## config.mk

```make
export PLATFORM = asap7
export DESIGN_NAME = interrupt_controller
export DESIGN_NICKNAME = d
export VERILOG_FILES = /design/src/rtl/interrupt_controller_pkg.sv /design/src/rtl/interrupt_controller_priority_encoder.sv /design/src/rtl/interrupt_controller.sv
export SDC_FILE = /design/constraint.sdc
export NUM_CORES = 1
export LEC_CHECK = 0
export BUFFER_PORTS_ARGS = -buffer_cell BUFx4_ASAP7_75t_R
export CAP_MARGIN = 10
export CORE_MARGIN = 0.5
export CORE_UTILIZATION = 52
export CORNER = TC
export CTS_CLUSTER_DIAMETER = 8
export DETAILED_ROUTE_END_ITERATION = 8
export PLACE_DENSITY = 0.86
export SYNTH_ARGS = -nofsm -noshare
export SYNTH_HDL_FRONTEND = slang
export SYNTH_SLANG_ARGS = --single-unit
```

## constraint.sdc

```tcl
# times in ps, capacitances in fF
create_clock -name clk -period 297 [get_ports clk]
set_input_delay 29.7 -clock clk [delete_from_list [all_inputs] [get_ports clk]]
set_output_delay 29.7 -clock clk [all_outputs]
set_load 2 [all_outputs]
```

## src/rtl/interrupt_controller_pkg.sv

```systemverilog
`default_nettype none
// ============================================================================
// Module   : interrupt_controller_pkg
// Purpose  : Shared definitions for the interrupt controller. This file holds
//            the controller FSM state encoding, the default number of sources
//            and the device index constants.
// Ports    : none (package)
// Revision : 1.0 - initial release
// ============================================================================
package interrupt_controller_pkg;

  // Default number of interrupt sources: timer, keys, switches, spare.
  localparam int NSRC_DEFAULT = 4;

  // Device index constants. A lower index has a higher priority.
  localparam int DEV_TIMER = 0;
  localparam int DEV_KEY   = 1;
  localparam int DEV_SW    = 2;
  localparam int DEV_SPARE = 3;

  // States of the controller FSM.
  typedef enum logic [1:0] {
    ST_IDLE    = 2'd0,
    ST_REQ     = 2'd1,
    ST_SERVICE = 2'd2
  } state_e;

endpackage : interrupt_controller_pkg
`default_nettype wire

```

## src/rtl/interrupt_controller_priority_encoder.sv

```systemverilog
`default_nettype none
// ============================================================================
// Module   : priority_encoder
// Purpose  : Fixed-priority encoder. It returns the index of the lowest set
//            request bit, so bit 0 has the highest priority.
// Ports    : req_i   [N-1:0]  request vector
//            idx_o   [IW-1:0] index of the winning request
//            valid_o          high when any request bit is set
// Revision : 1.0 - initial release
// ============================================================================
module priority_encoder #(
  parameter int N  = 4,
  parameter int IW = 2
) (
  input  logic [N-1:0]  req_i,
  output logic [IW-1:0] idx_o,
  output logic          valid_o
);

  // The loop scans from the top index down. Each set bit overwrites the
  // previous result, so the lowest set index is the one that remains.
  always_comb begin
    idx_o   = '0;
    valid_o = 1'b0;
    for (int i = N - 1; i >= 0; i--) begin
      if (req_i[i]) begin
        idx_o   = IW'(i);
        valid_o = 1'b1;
      end
    end
  end

endmodule : priority_encoder
`default_nettype wire

```

## src/rtl/interrupt_controller.sv

```systemverilog
`default_nettype none
// ============================================================================
// Module   : interrupt_controller
// Purpose  : Non-nesting interrupt controller. Each device request is
//            edge-detected into a pending bit. The controller picks the
//            lowest-index pending source and requests an interrupt from the
//            pipeline. It then tracks the handler until RETI.
// Ports    : clk                 clock, rising edge
//            reset               asynchronous active-high reset
//            devIrq    [NSRC-1:0] level interrupt requests from the devices
//            ieIn                global interrupt enable (PCS bit 0)
//            intAck              pulse: the pipeline took the interrupt
//            isReti              pulse: a RETI instruction committed
//            inta                interrupt request to the pipeline
//            idn       [DBITS-1:0] index of the requested/serviced source
//            devAck    [NSRC-1:0] one-hot pulse that clears the device request
//            inService           high while a handler runs
// Revision : 1.0 - initial release
// ============================================================================
module interrupt_controller
  import interrupt_controller_pkg::*;
#(
  parameter int DBITS = 32,
  parameter int NSRC  = NSRC_DEFAULT
) (
  input  logic             clk,
  input  logic             reset,
  input  logic [NSRC-1:0]  devIrq,
  input  logic             ieIn,
  input  logic             intAck,
  input  logic             isReti,
  output logic             inta,
  output logic [DBITS-1:0] idn,
  output logic [NSRC-1:0]  devAck,
  output logic             inService
);

  localparam int IW = (NSRC > 1) ? $clog2(NSRC) : 1;

  state_e          state_q;
  logic [NSRC-1:0] prevIrq_q;
  logic [NSRC-1:0] pending_q;
  logic [NSRC-1:0] pending_d;
  logic [NSRC-1:0] devAck_q;
  logic [IW-1:0]   idx_q;
  logic            inta_q;
  logic            inService_q;

  logic [NSRC-1:0] rise;
  logic [NSRC-1:0] clr;
  logic [IW-1:0]   win_idx;
  logic            win_valid;

  assign rise = devIrq & ~prevIrq_q;

  // A request is cleared only when the acknowledge is accepted in REQ.
  // The new rise is ORed in after the clear, so a rise on the same edge
  // keeps the pending bit set.
  always_comb begin
    clr = '0;
    if (state_q == ST_REQ && intAck) begin
      clr[idx_q] = 1'b1;
    end
    pending_d = (pending_q & ~clr) | rise;
  end

  priority_encoder #(
    .N  (NSRC),
    .IW (IW)
  ) u_prio (
    .req_i   (pending_q),
    .idx_o   (win_idx),
    .valid_o (win_valid)
  );

  // The FSM registers all of its outputs. inta, inService and devAck are
  // set on the same edge as the state change that they reflect.
  always_ff @(posedge clk or posedge reset) begin
    if (reset) begin
      state_q     <= ST_IDLE;
      prevIrq_q   <= '0;
      pending_q   <= '0;
      idx_q       <= '0;
      inta_q      <= 1'b0;
      devAck_q    <= '0;
      inService_q <= 1'b0;
    end else begin
      prevIrq_q <= devIrq;
      pending_q <= pending_d;
      devAck_q  <= '0;
      case (state_q)
        ST_IDLE: begin
          // Arbitration happens only here. idx_q is held until the
          // controller comes back to IDLE.
          if (win_valid && ieIn) begin
            state_q <= ST_REQ;
            idx_q   <= win_idx;
            inta_q  <= 1'b1;
          end
        end
        ST_REQ: begin
          if (intAck) begin
            state_q     <= ST_SERVICE;
            inta_q      <= 1'b0;
            inService_q <= 1'b1;
            devAck_q    <= clr;
          end else if (!ieIn) begin
            // The request is withdrawn and the pending bit stays set.
            state_q <= ST_IDLE;
            inta_q  <= 1'b0;
          end
        end
        ST_SERVICE: begin
          if (isReti) begin
            state_q     <= ST_IDLE;
            inService_q <= 1'b0;
          end
        end
        default: begin
          state_q     <= ST_IDLE;
          inta_q      <= 1'b0;
          inService_q <= 1'b0;
        end
      endcase
    end
  end

  assign inta      = inta_q;
  assign inService = inService_q;
  assign devAck    = devAck_q;
  assign idn       = DBITS'(idx_q);

endmodule : interrupt_controller
`default_nettype wire

```

==> flow_summary.yaml, run 1 <==
setup_path:
  critical_path.max_stage_delay_ps: 100
  r2r-start: "state_q[1]$_DFFE_PP0P_"
  start_kind: "flip-flop"
  r2r_setup_slack_ps: 88
  worstReg2RegEnd: "idx_q[0]$_DFFE_PP0P_"
  cp_data_arrival_time_ps: 238
  crit_type: "reg2reg"
  crit_start: "state_q[1]$_DFFE_PP0P_"
  crit_chain: "NAND3x1 > OA21x2 > AO31x2"
  ff2ff_path_depth: 3
  crit_path_end_kind: "flip-flop"
  crit_end: "idx_q[0]$_DFFE_PP0P_"
  critPathMaxFanout: 10
  path_buf_inv: 0
  critPathRequiredTime_ps: 326
  critPathSlowestCell: "DFFASRHQNx1"
  path_delay_family: "flip-flops"
  path_depth: 3
global_route:
  grtUsagem3_pct: 13.8
  grt_util_m2_pct: 15.0
  grt_pass1_vias: 748
  grt_usage_pct: 7.18
  overflow: 0
  grtUsagem4_pct: 3.05
  top_usage_layer: "M2"
  grt_pass1_wl_um: 320
  grt_start_max_net_pins: 19
clock_tree:
  cts_hold_buf: 4
  clock_path_buffers: 2
  cts.sinks: 18
  cts_buffers: 3
  cts_tree: "built"
  root_buffer: "BUFx2"
  cts-htree-levels: 1
  cts_resized: 0
  cts.clk_slew.worst_paths_ps: 30
  clock_latency_ps: 45
  cts_setup_buffers: 0
final_layout:
  diodes: 0
  fin_util_pct: 64.7
  drive_gt1_share_pct: 28.4
  syn2layout_area_growth_pct: 21.9
  final_nets: 144
logic_synthesis:
  synth_top_area_cell: "DFFASRHQNx1"
  synth_warnings: 1
  yosysSeqAreaShare_pct: 48.9
  yosysMostFrequentCell: "BUFx2"
  yosysUniqueCellTypes: 21
  synth_flop_cell: "DFFASRHQNx1"
  synth.avg_cell_area_um2: 0.145
  synth_cells: 96
  synthTopCellsByArea: "DFFASRHQNx1 49%, BUFx2 16%, AND5x2 8.4%, OAI21x1 5.0%, INVx1 3.1%"
  yosys-top-cells-count: "31 x BUFx2, 18 x DFFASRHQNx1, 10 x INVx1"
  syn_area_um2: 14.0
  ys_ff_latch: 18
  ys_async_sr_fraction_pct: 100
  synth_top_cell_area_share_pct: 48.9
die:
  dieArea_um2: 38.2
  core_um2: 26.3
  die_y_um: 6.18
  start_util_pct: 53.0
  rows: 19
  die_w_um: 6.18
  ios: 47
power_and_ir_drop:
  power_mw: 0.186
  power.density_nw_per_um2: 10900
  leakagePower_nw: 9.89
  ir_drop_mv: 4.43
timing:
  layout_min_cycle_time_ps: 209
  hold_viol_final: 0
  drv_slew: 0
  setup_viol: 0
  fin_crit_sh_pct: 70.5
  skew_ps: 3.52
  layout_setup_ws_ps: 87.7
  rsz0062_at_grt: "no"
  setup_tns_ps: 0
  fmax_mhz: 4780
  relSlewSlack_pct: 52.7
  holdWs_ps: 6.54
  worst_slew_pin_slew_ps: 152
placement:
  post-place-ws_ps: 92.3
  io_buffers: 16
  finalWeightedCongestion: 0.477
  dp_hpwl_um: 158
worst_hold_path:
  hold_class: "in2reg"
detailed_routing:
  drt_iter0_drc: 3
  wirelength_um: 197
  vias: 813
  dr.pass1.iters: 2
  vias_per_cell: 4.73
  postRouteAntennaNets: 0
  wl_per_cell_um: 1.15
  post-route-drc-count: 0
outcome:
  run_status: "finished clean"
job:
  drv_cap: 0
==> where the power goes <==
group	total [mW]	switching [mW]	internal [mW]
Combinational	0.0571	0.0305	0.0266
Sequential	0.0855	0.0126	0.0728
Clock	0.0432	0.0216	0.0217
==> cell type report <==
class                      count  area [µm²]
sequential                    18        6.82
tie                           48        2.10
multi-input combinational     31        4.04
clock buffer                   4       0.394
fill                         138        9.30
tap                           38        1.11
inverter                      13       0.627
timing repair buffer          20        1.92
==> routing by layer <==
layer | wire length [µm] | vias to the layer above
M3 | 93 | 59
M4 | 18 | 30
M6 | 0 | 0
M1 | - | 302
M5 | 15 | 0
M7 | 0 | -
M2 | 69 | 422
==> cells in the final DEF, fill, tap and decap left out, types with 2 or more instances in the layout <==
cell and count:
AND5x2 4, AO21x1 3, BUFx2 7, BUFx4 16, DFFASRHQNx1 18, INVx1 10, INVx2 2, NAND2x1 5
NOR2x1 3, OA21x2 3, OAI21x1 6, TIEHIx1 18, TIELOx1 30
==> cell families (layout without fill, tap and decap cells) <==
family | count (synthesis) | in the layout | share of synthesized area, %
buffers and inverters | 45 | 37 | 21.5
other | 2 | 48 | 0.627
AND/OR/NAND/NOR | 16 | 16 | 16.6
flip-flops | 18 | 18 | 48.9
AO/OA/AOI/OAI | 15 | 15 | 12.3
==> registers in the layout (all words and copies together) (netlist names) <==
signal / count
pending_q: 4
devAck: 4
inta: 1
inService: 1
state_q: 2
prevIrq_q: 4
idx_q: 2
==> worst reg2reg max path, stage by stage, from the launching register on <==
cell,delay (ps)
DFFASRHQNx1,100
NAND3x1,41
OA21x2,30
AO31x2,23
==> worst min path at each step <==
stage / start / end / slack (ps) / cells after the start
finish: devIrq[2] / prevIrq_q[2]$_DFF_PP0_ / 7 / 2
global route: devIrq[2] / prevIrq_q[2]$_DFF_PP0_ / 2 / 2
CTS: devIrq[1] / prevIrq_q[1]$_DFF_PP0_ / 5 / 2
detailed placement: devIrq[3] / prevIrq_q[3]$_DFF_PP0_ / 43 / 1
global placement: devIrq[2] / prevIrq_q[2]$_DFF_PP0_ / 43 / 1
floorplan: devIrq[0] / prevIrq_q[0]$_DFF_PP0_ / 19 / 0
==> per-stage QoR <==
stage / instances / cell area, µm²
global route: 172 / 17.0
finish: 172 / 17.0
detailed placement: 164 / 16.3
floorplan: 142 / 16.0
global placement: 164 / 16.3
CTS: 172 / 17.0
(Power assumes the default switching activity.)
==> run 2: changes to the inputs <==
Settings changed: ABC_AREA set to 1, CORE_UTILIZATION 52 to 49, PLACE_DENSITY 0.86 to 0.81.
Clock period 297 ps to 210 ps, I/O delays scaled along.
==> run 2 against run 1 <==
Combinational power up 100%. Routed wire length down 1.0%. Clock power rose by 42%. Sequential share of layout area down 3.1 points. Worst hold slack gained 4.6 ps. Via count up 6.8%. Critical path depth is 1 lower. Register-to-register slack worse by 66 ps.
==> flow_summary.yaml, run 2 <==
global_route:
  overflow: 0
  grt_pass1_wl_um: 342
  grt_start_max_net_pins: 19
  grt_usage_pct: 6.30
  grt_pass1_vias: 870
detailed_routing:
  drt_iter0_drc: 3
  wirelength_um: 195
  postRouteAntennaNets: 0
  m3_length_um: 92
  vias_per_cell: 4.52
  wl_per_cell_um: 1.02
  vias: 868
  dr.pass1.iters: 2
  wl_m4_um: 15
  post-route-drc-count: 0
  wl_m2_um: 64
setup_path:
  r2r_setup_slack_ps: 21
  critical_path.max_stage_delay_ps: 78
  r2r-start: "state_q[1]$_DFFE_PP0P_"
  crit_chain: "INVx2 > BUFx4"
  worstReg2RegEnd: "state_q[0]$_DFFE_PP0P_"
  critPathRequiredTime_ps: 189
  start_kind: "flip-flop"
  crit_path_end_kind: "primary output"
  ff2ff_path_depth: 4
  critPathMaxFanout: 4
  crit_type: "reg2out"
  critPathSlowestCell: "DFFASRHQNx1"
  cp_data_arrival_time_ps: 179
final_layout:
  final_cell_mix: "30 x TIELOx1, 18 x DFFASRHQNx1, 18 x TIEHIx1"
  final_nets: 164
  fin_util_pct: 67.3
  drive_gt1_share_pct: 29.2
  fillerInstances: 146
  diodes: 0
  final_common_cell: "TIELOx1"
  syn2layout_area_growth_pct: 27.3
logic_synthesis:
  synth_cells: 105
  ys_ff_latch: 18
  yosys-top-cells-count: "30 x BUFx2, 18 x DFFASRHQNx1, 15 x INVx1"
  synth_flop_cell: "DFFASRHQNx1"
  synth_warnings: 1
  yosysUniqueCellTypes: 17
  synth_top_area_cell: "DFFASRHQNx1"
  yosysMostFrequentCell: "BUFx2"
  synth_top_cell_area_share_pct: 47.1
  synthTopCellsByArea: "DFFASRHQNx1 47%, BUFx2 15%, OAI21x1 9.7%, AND3x4 7.0%, NAND2x1 5.4%"
  syn_area_um2: 14.5
  ys_async_sr_fraction_pct: 100
  synth.avg_cell_area_um2: 0.138
  yosysSeqAreaShare_pct: 47.1
timing:
  rsz0062_at_grt: "no"
  skew_ps: 3.28
  relSlewSlack_pct: 53.4
  setup_viol: 0
  drv_slew: 0
  fmax_mhz: 4990
  hold_viol_final: 0
  worst_slew_pin_slew_ps: 149
  layout_setup_ws_ps: 9.66
  setup_tns_ps: 0
  layout_min_cycle_time_ps: 200
  fin_crit_sh_pct: 95.4
  holdWs_ps: 11.1
die:
  dieArea_um2: 41.4
  rows: 19
  die_w_um: 6.44
  start_util_pct: 52.8
  ios: 47
  core_um2: 27.4
  die_y_um: 6.44
clock_tree:
  cts.sinks: 18
  root_buffer: "BUFx2"
  cts_buffers: 3
  cts.clk_slew.worst_paths_ps: 30
  clock_path_buffers: 2
  cts-htree-levels: 1
  cts_resized: 0
  clock_latency_ps: 45
  cts_tree: "built"
power_and_ir_drop:
  seq_power_share_pct: 40.9
  switching_share_pct: 37.5
  clkPwrFrac_pct: 20.7
  ir_drop_mv: 8.50
  p_switching_mw: 0.111
  pwr-share-comb_pct: 38.4
  leakagePower_nw: 12.3
  power.density_nw_per_um2: 16000
  internal_power_mw: 0.185
worst_hold_path:
  min_to: "inta$_DFFE_PP0P_"
  hold_depth: 4
  hold_class: "in2reg"
  hold_path.startpoint: "ieIn"
placement:
  finalWeightedCongestion: 0.475
  io_buffers: 16
  post-place-ws_ps: 21.0
  dp_hpwl_um: 163
outcome:
  run_status: "finished clean"
job:
  drv_cap: 0
[run 2: cell types whose count changed after synthesis, sizes merged, moves of 2 or more]
cell | previous run | this run
AND3 | 0 | 5
NAND2 | 5 | 10
INV | 13 | 18
AND5 | 4 | 0
OA21 | 3 | 0
OAI21 | 6 | 12
BUF | 32 | 30
NOR2 | 3 | 0
[run 2: power by group through the flow]
stage	Combinational [mW]	Sequential (mW)	Clock (mW)
floorplan	0.0876	0.124	0
CTS	0.114	0.121	0.0622
detailed placement	0.111	0.124	0
global route	0.120	0.122	0.0654
global placement	0.110	0.124	0
finish	0.114	0.121	0.0613
[run 2: critical path, delay by kind of cell (launching register included)]
kind     cells  cell delay [ps]
flops        1               78
buf+inv      2               56
[run 2: cells by family after synthesis]
| family | Yosys count | share of synthesized area, % |
|---|---|---|
| flops | 18 | 47.1 |
| compound gates | 17 | 12.9 |
| other cells | 2 | 0.604 |
| buf+inv | 48 | 21.0 |
| simple gates | 20 | 18.4 |
[run 2: metrics by stage]
stage / std cells / total power [mW] / cell area [µm²]
floorplan: 151 / 0.212 / 16.5
global placement: 178 / 0.233 / 17.3
detailed placement: 178 / 0.235 / 17.3
CTS: 191 / 0.297 / 18.4
global route: 192 / 0.307 / 18.4
finish: 192 / 0.296 / 18.4
[run 2: worst max path at each step]
stage | from | endpoint | slack, ps | cells past startpoint
global placement | state_q[0]$_DFFE_PP0P_ | pending_q[1]$_DFF_PP0_ | 23 | 4
finish | idx_q[0]$_DFFE_PP0P_ | idn[0] | 10 | 2
global route | idx_q[0]$_DFFE_PP0P_ | idn[0] | 2 | 2
detailed placement | state_q[0]$_DFFE_PP0P_ | pending_q[1]$_DFF_PP0_ | 21 | 4
floorplan | state_q[0]$_DFFE_PP0P_ | pending_q[0]$_DFF_PP0_ | 25 | 4
CTS | idx_q[0]$_DFFE_PP0P_ | idn[0] | 8 | 2
[run 2: repair_timing]
item / 4_1_cts / 5_1_grt
hold buffers: 9 / 1
setup buffers: 0 / 0
endpoints found under the hold margin: 8 / 1
endpoints found under the setup margin: 0 / 0
[run 2: area by class of cell]
class	instances	area [µm²]	area share [%]
Multi-Input combinational cell	37	4.53	24.6
Clock buffer	4	0.394	2.13
Sequential cell	18	6.82	37.0
Timing Repair Buffer	29	2.62	14.2
Tap cell	38	1.11	6.01
Tie cell	48	2.10	11.4
Inverter	18	0.860	4.66
[run 2: per-layer routing]
layer	track usage [%]	up-vias	part of all wire, %
M4	2.73	35	7.7
M1	-	338	-
M3	11.7	60	47
M6	0	0	0
M7	0	-	0
M5	4.79	0	12
M2	12.3	435	33
==> run 3: changes to the inputs <==
Settings changed: CORE_UTILIZATION 49 to 52, PLACE_DENSITY 0.81 to 0.85.
Clock period 210 ps to 240 ps, I/O delays scaled along.
==> run 3 against run 2 <==
Register-to-register slack better by 26 ps. Clock skew grew 0.49 ps. Largest cell class unchanged. Count of clock-buffer cells in the layout did not move. Combinational power decreased by 17%. Global-route usage is 0.62 points higher. Sequential share of layout area rose by 0.69 points. Die area decreased by 4.9%. Cell area is 1.8% lower. Critical path depth unchanged. First-iteration DRC count increased to 6.7 times the previous value.
==> flow_summary.yaml, run 3 (same netlist as run 2, synthesis figures left out) <==
setup_path:
  crit_type: "reg2out"
  crit_chain: "INVx2 > BUFx4"
  critPathSlowestCell: "DFFASRHQNx1"
  critPathMaxFanout: 4
  critical_path.max_stage_delay_ps: 78
  crit_path_end_kind: "primary output"
  cp_data_arrival_time_ps: 179
  critPathRequiredTime_ps: 216
  start_kind: "flip-flop"
clock_tree:
  clock_path_buffers: 2
  clock_latency_ps: 44
  cts.clk_slew.worst_paths_ps: 31
  cts-htree-levels: 1
  root_buffer: "BUFx2"
  cts_tree: "built"
  cts_setup_buffers: 0
  cts_buffers: 3
  cts.sinks: 18
timing:
  drv_slew: 0
  setup_viol: 0
  relSlewSlack_pct: 52.3
  setup_tns_ps: 0
  worst_slew_pin_slew_ps: 153
  hold_viol_final: 0
  fmax_mhz: 4920
  rsz0062_at_grt: "no"
  layout_min_cycle_time_ps: 203
  skew_ps: 3.77
  layout_setup_ws_ps: 36.6
  fin_crit_sh_pct: 84.7
  holdWs_ps: 5.28
power_and_ir_drop:
  power.density_nw_per_um2: 14200
  ir_drop_mv: 6.35
  leakagePower_nw: 11.7
detailed_routing:
  postRouteAntennaNets: 0
  post-route-drc-count: 0
  wl_per_cell_um: 1.11
  vias: 883
  dr.pass1.iters: 2
  wirelength_um: 208
  drt_iter0_drc: 20
  vias_per_cell: 4.70
global_route:
  grt_pass1_wl_um: 367
  grt_usage_pct: 6.92
  grt_start_max_net_pins: 19
  grt_pass1_vias: 901
  overflow: 0
outcome:
  run_status: "finished clean"
worst_hold_path:
  hold_class: "in2reg"
final_layout:
  final_common_cell: "TIELOx1"
  syn2layout_area_growth_pct: 24.9
  fillerInstances: 152
  final_cell_mix: "30 x TIELOx1, 18 x DFFASRHQNx1, 18 x TIEHIx1"
  fin_area_um2: 18.1
  multi_input_area_um2: 4.53
  diodes: 0
  seq_area_um2: 6.82
  drive_gt1_share_pct: 27.3
  final_nets: 160
die:
  core_um2: 26.9
  ios: 47
  die_w_um: 6.28
  start_util_pct: 53.9
  dieArea_um2: 39.4
  rows: 19
  die_y_um: 6.28
job:
  drv_cap: 0
placement:
  io_buffers: 16
  dpl_cell_area_um2: 17.1
  dp_hpwl_um: 174
  finalWeightedCongestion: 0.481
  post-place-ws_ps: 45.8
-- run 3: critical path: cells and delay by family, from the launching register on --
kind	cells	cell delay (ps)
buffers and inverters	2	56
flip-flops	1	78
-- run 3: final timing paths --
check	start	end	slack, ps	cells past startpoint
max	idx_q[1]$_DFFE_PP0P_	idn[1]	37	2
min	isReti	state_q[1]$_DFFE_PP0P_	5	3
max reg2reg	state_q[0]$_DFFE_PP0P_	pending_q[3]$_DFF_PP0_	48	4
min reg2reg	pending_q[1]$_DFF_PP0_	pending_q[1]$_DFF_PP0_	61	1
max in group asynchronous	reset	idx_q[0]$_DFFE_PP0P_	192	2
min in group asynchronous	reset	inta$_DFFE_PP0P_	18	2
-- run 3: per-layer routing --
metal  track usage [%]  wire, µm
M6                   0         0
M2                14.8        64
M5                3.19        17
M7                   0         0
M4                3.10        19
M3                13.2       106
-- run 3: per-stage QoR --
stage                     total power, mW  utilization (%)  cells
after floorplan                     0.185                -    151
after global placement              0.201             63.5    175
after detailed placement            0.203             63.5    175
after CTS                           0.258             67.1    187
after global routing                0.266             67.4    188
final                               0.256             67.4    188
-- run 3: timing repair --
item                      4_1_cts  5_1_grt
gates resized for setup         0        0
hold endpoints to repair        5        1
hold buffers                    8        1
-- run 3: layout make-up --
cell class	instances	share of cell area (%)
Tie cell	48	11.6
Timing Repair Buffer	25	12.6
Tap cell	38	6.12
Sequential cell	18	37.7
Clock buffer	4	2.17
Inverter	18	4.75
Multi-Input combinational cell	37	25.0
-- run 3: power by group --
part | internal, mW | total (mW) | switching, mW
clock network | 0.0268 | 0.0537 | 0.0269
logic | 0.0403 | 0.0947 | 0.0545
registers | 0.0917 | 0.108 | 0.0163
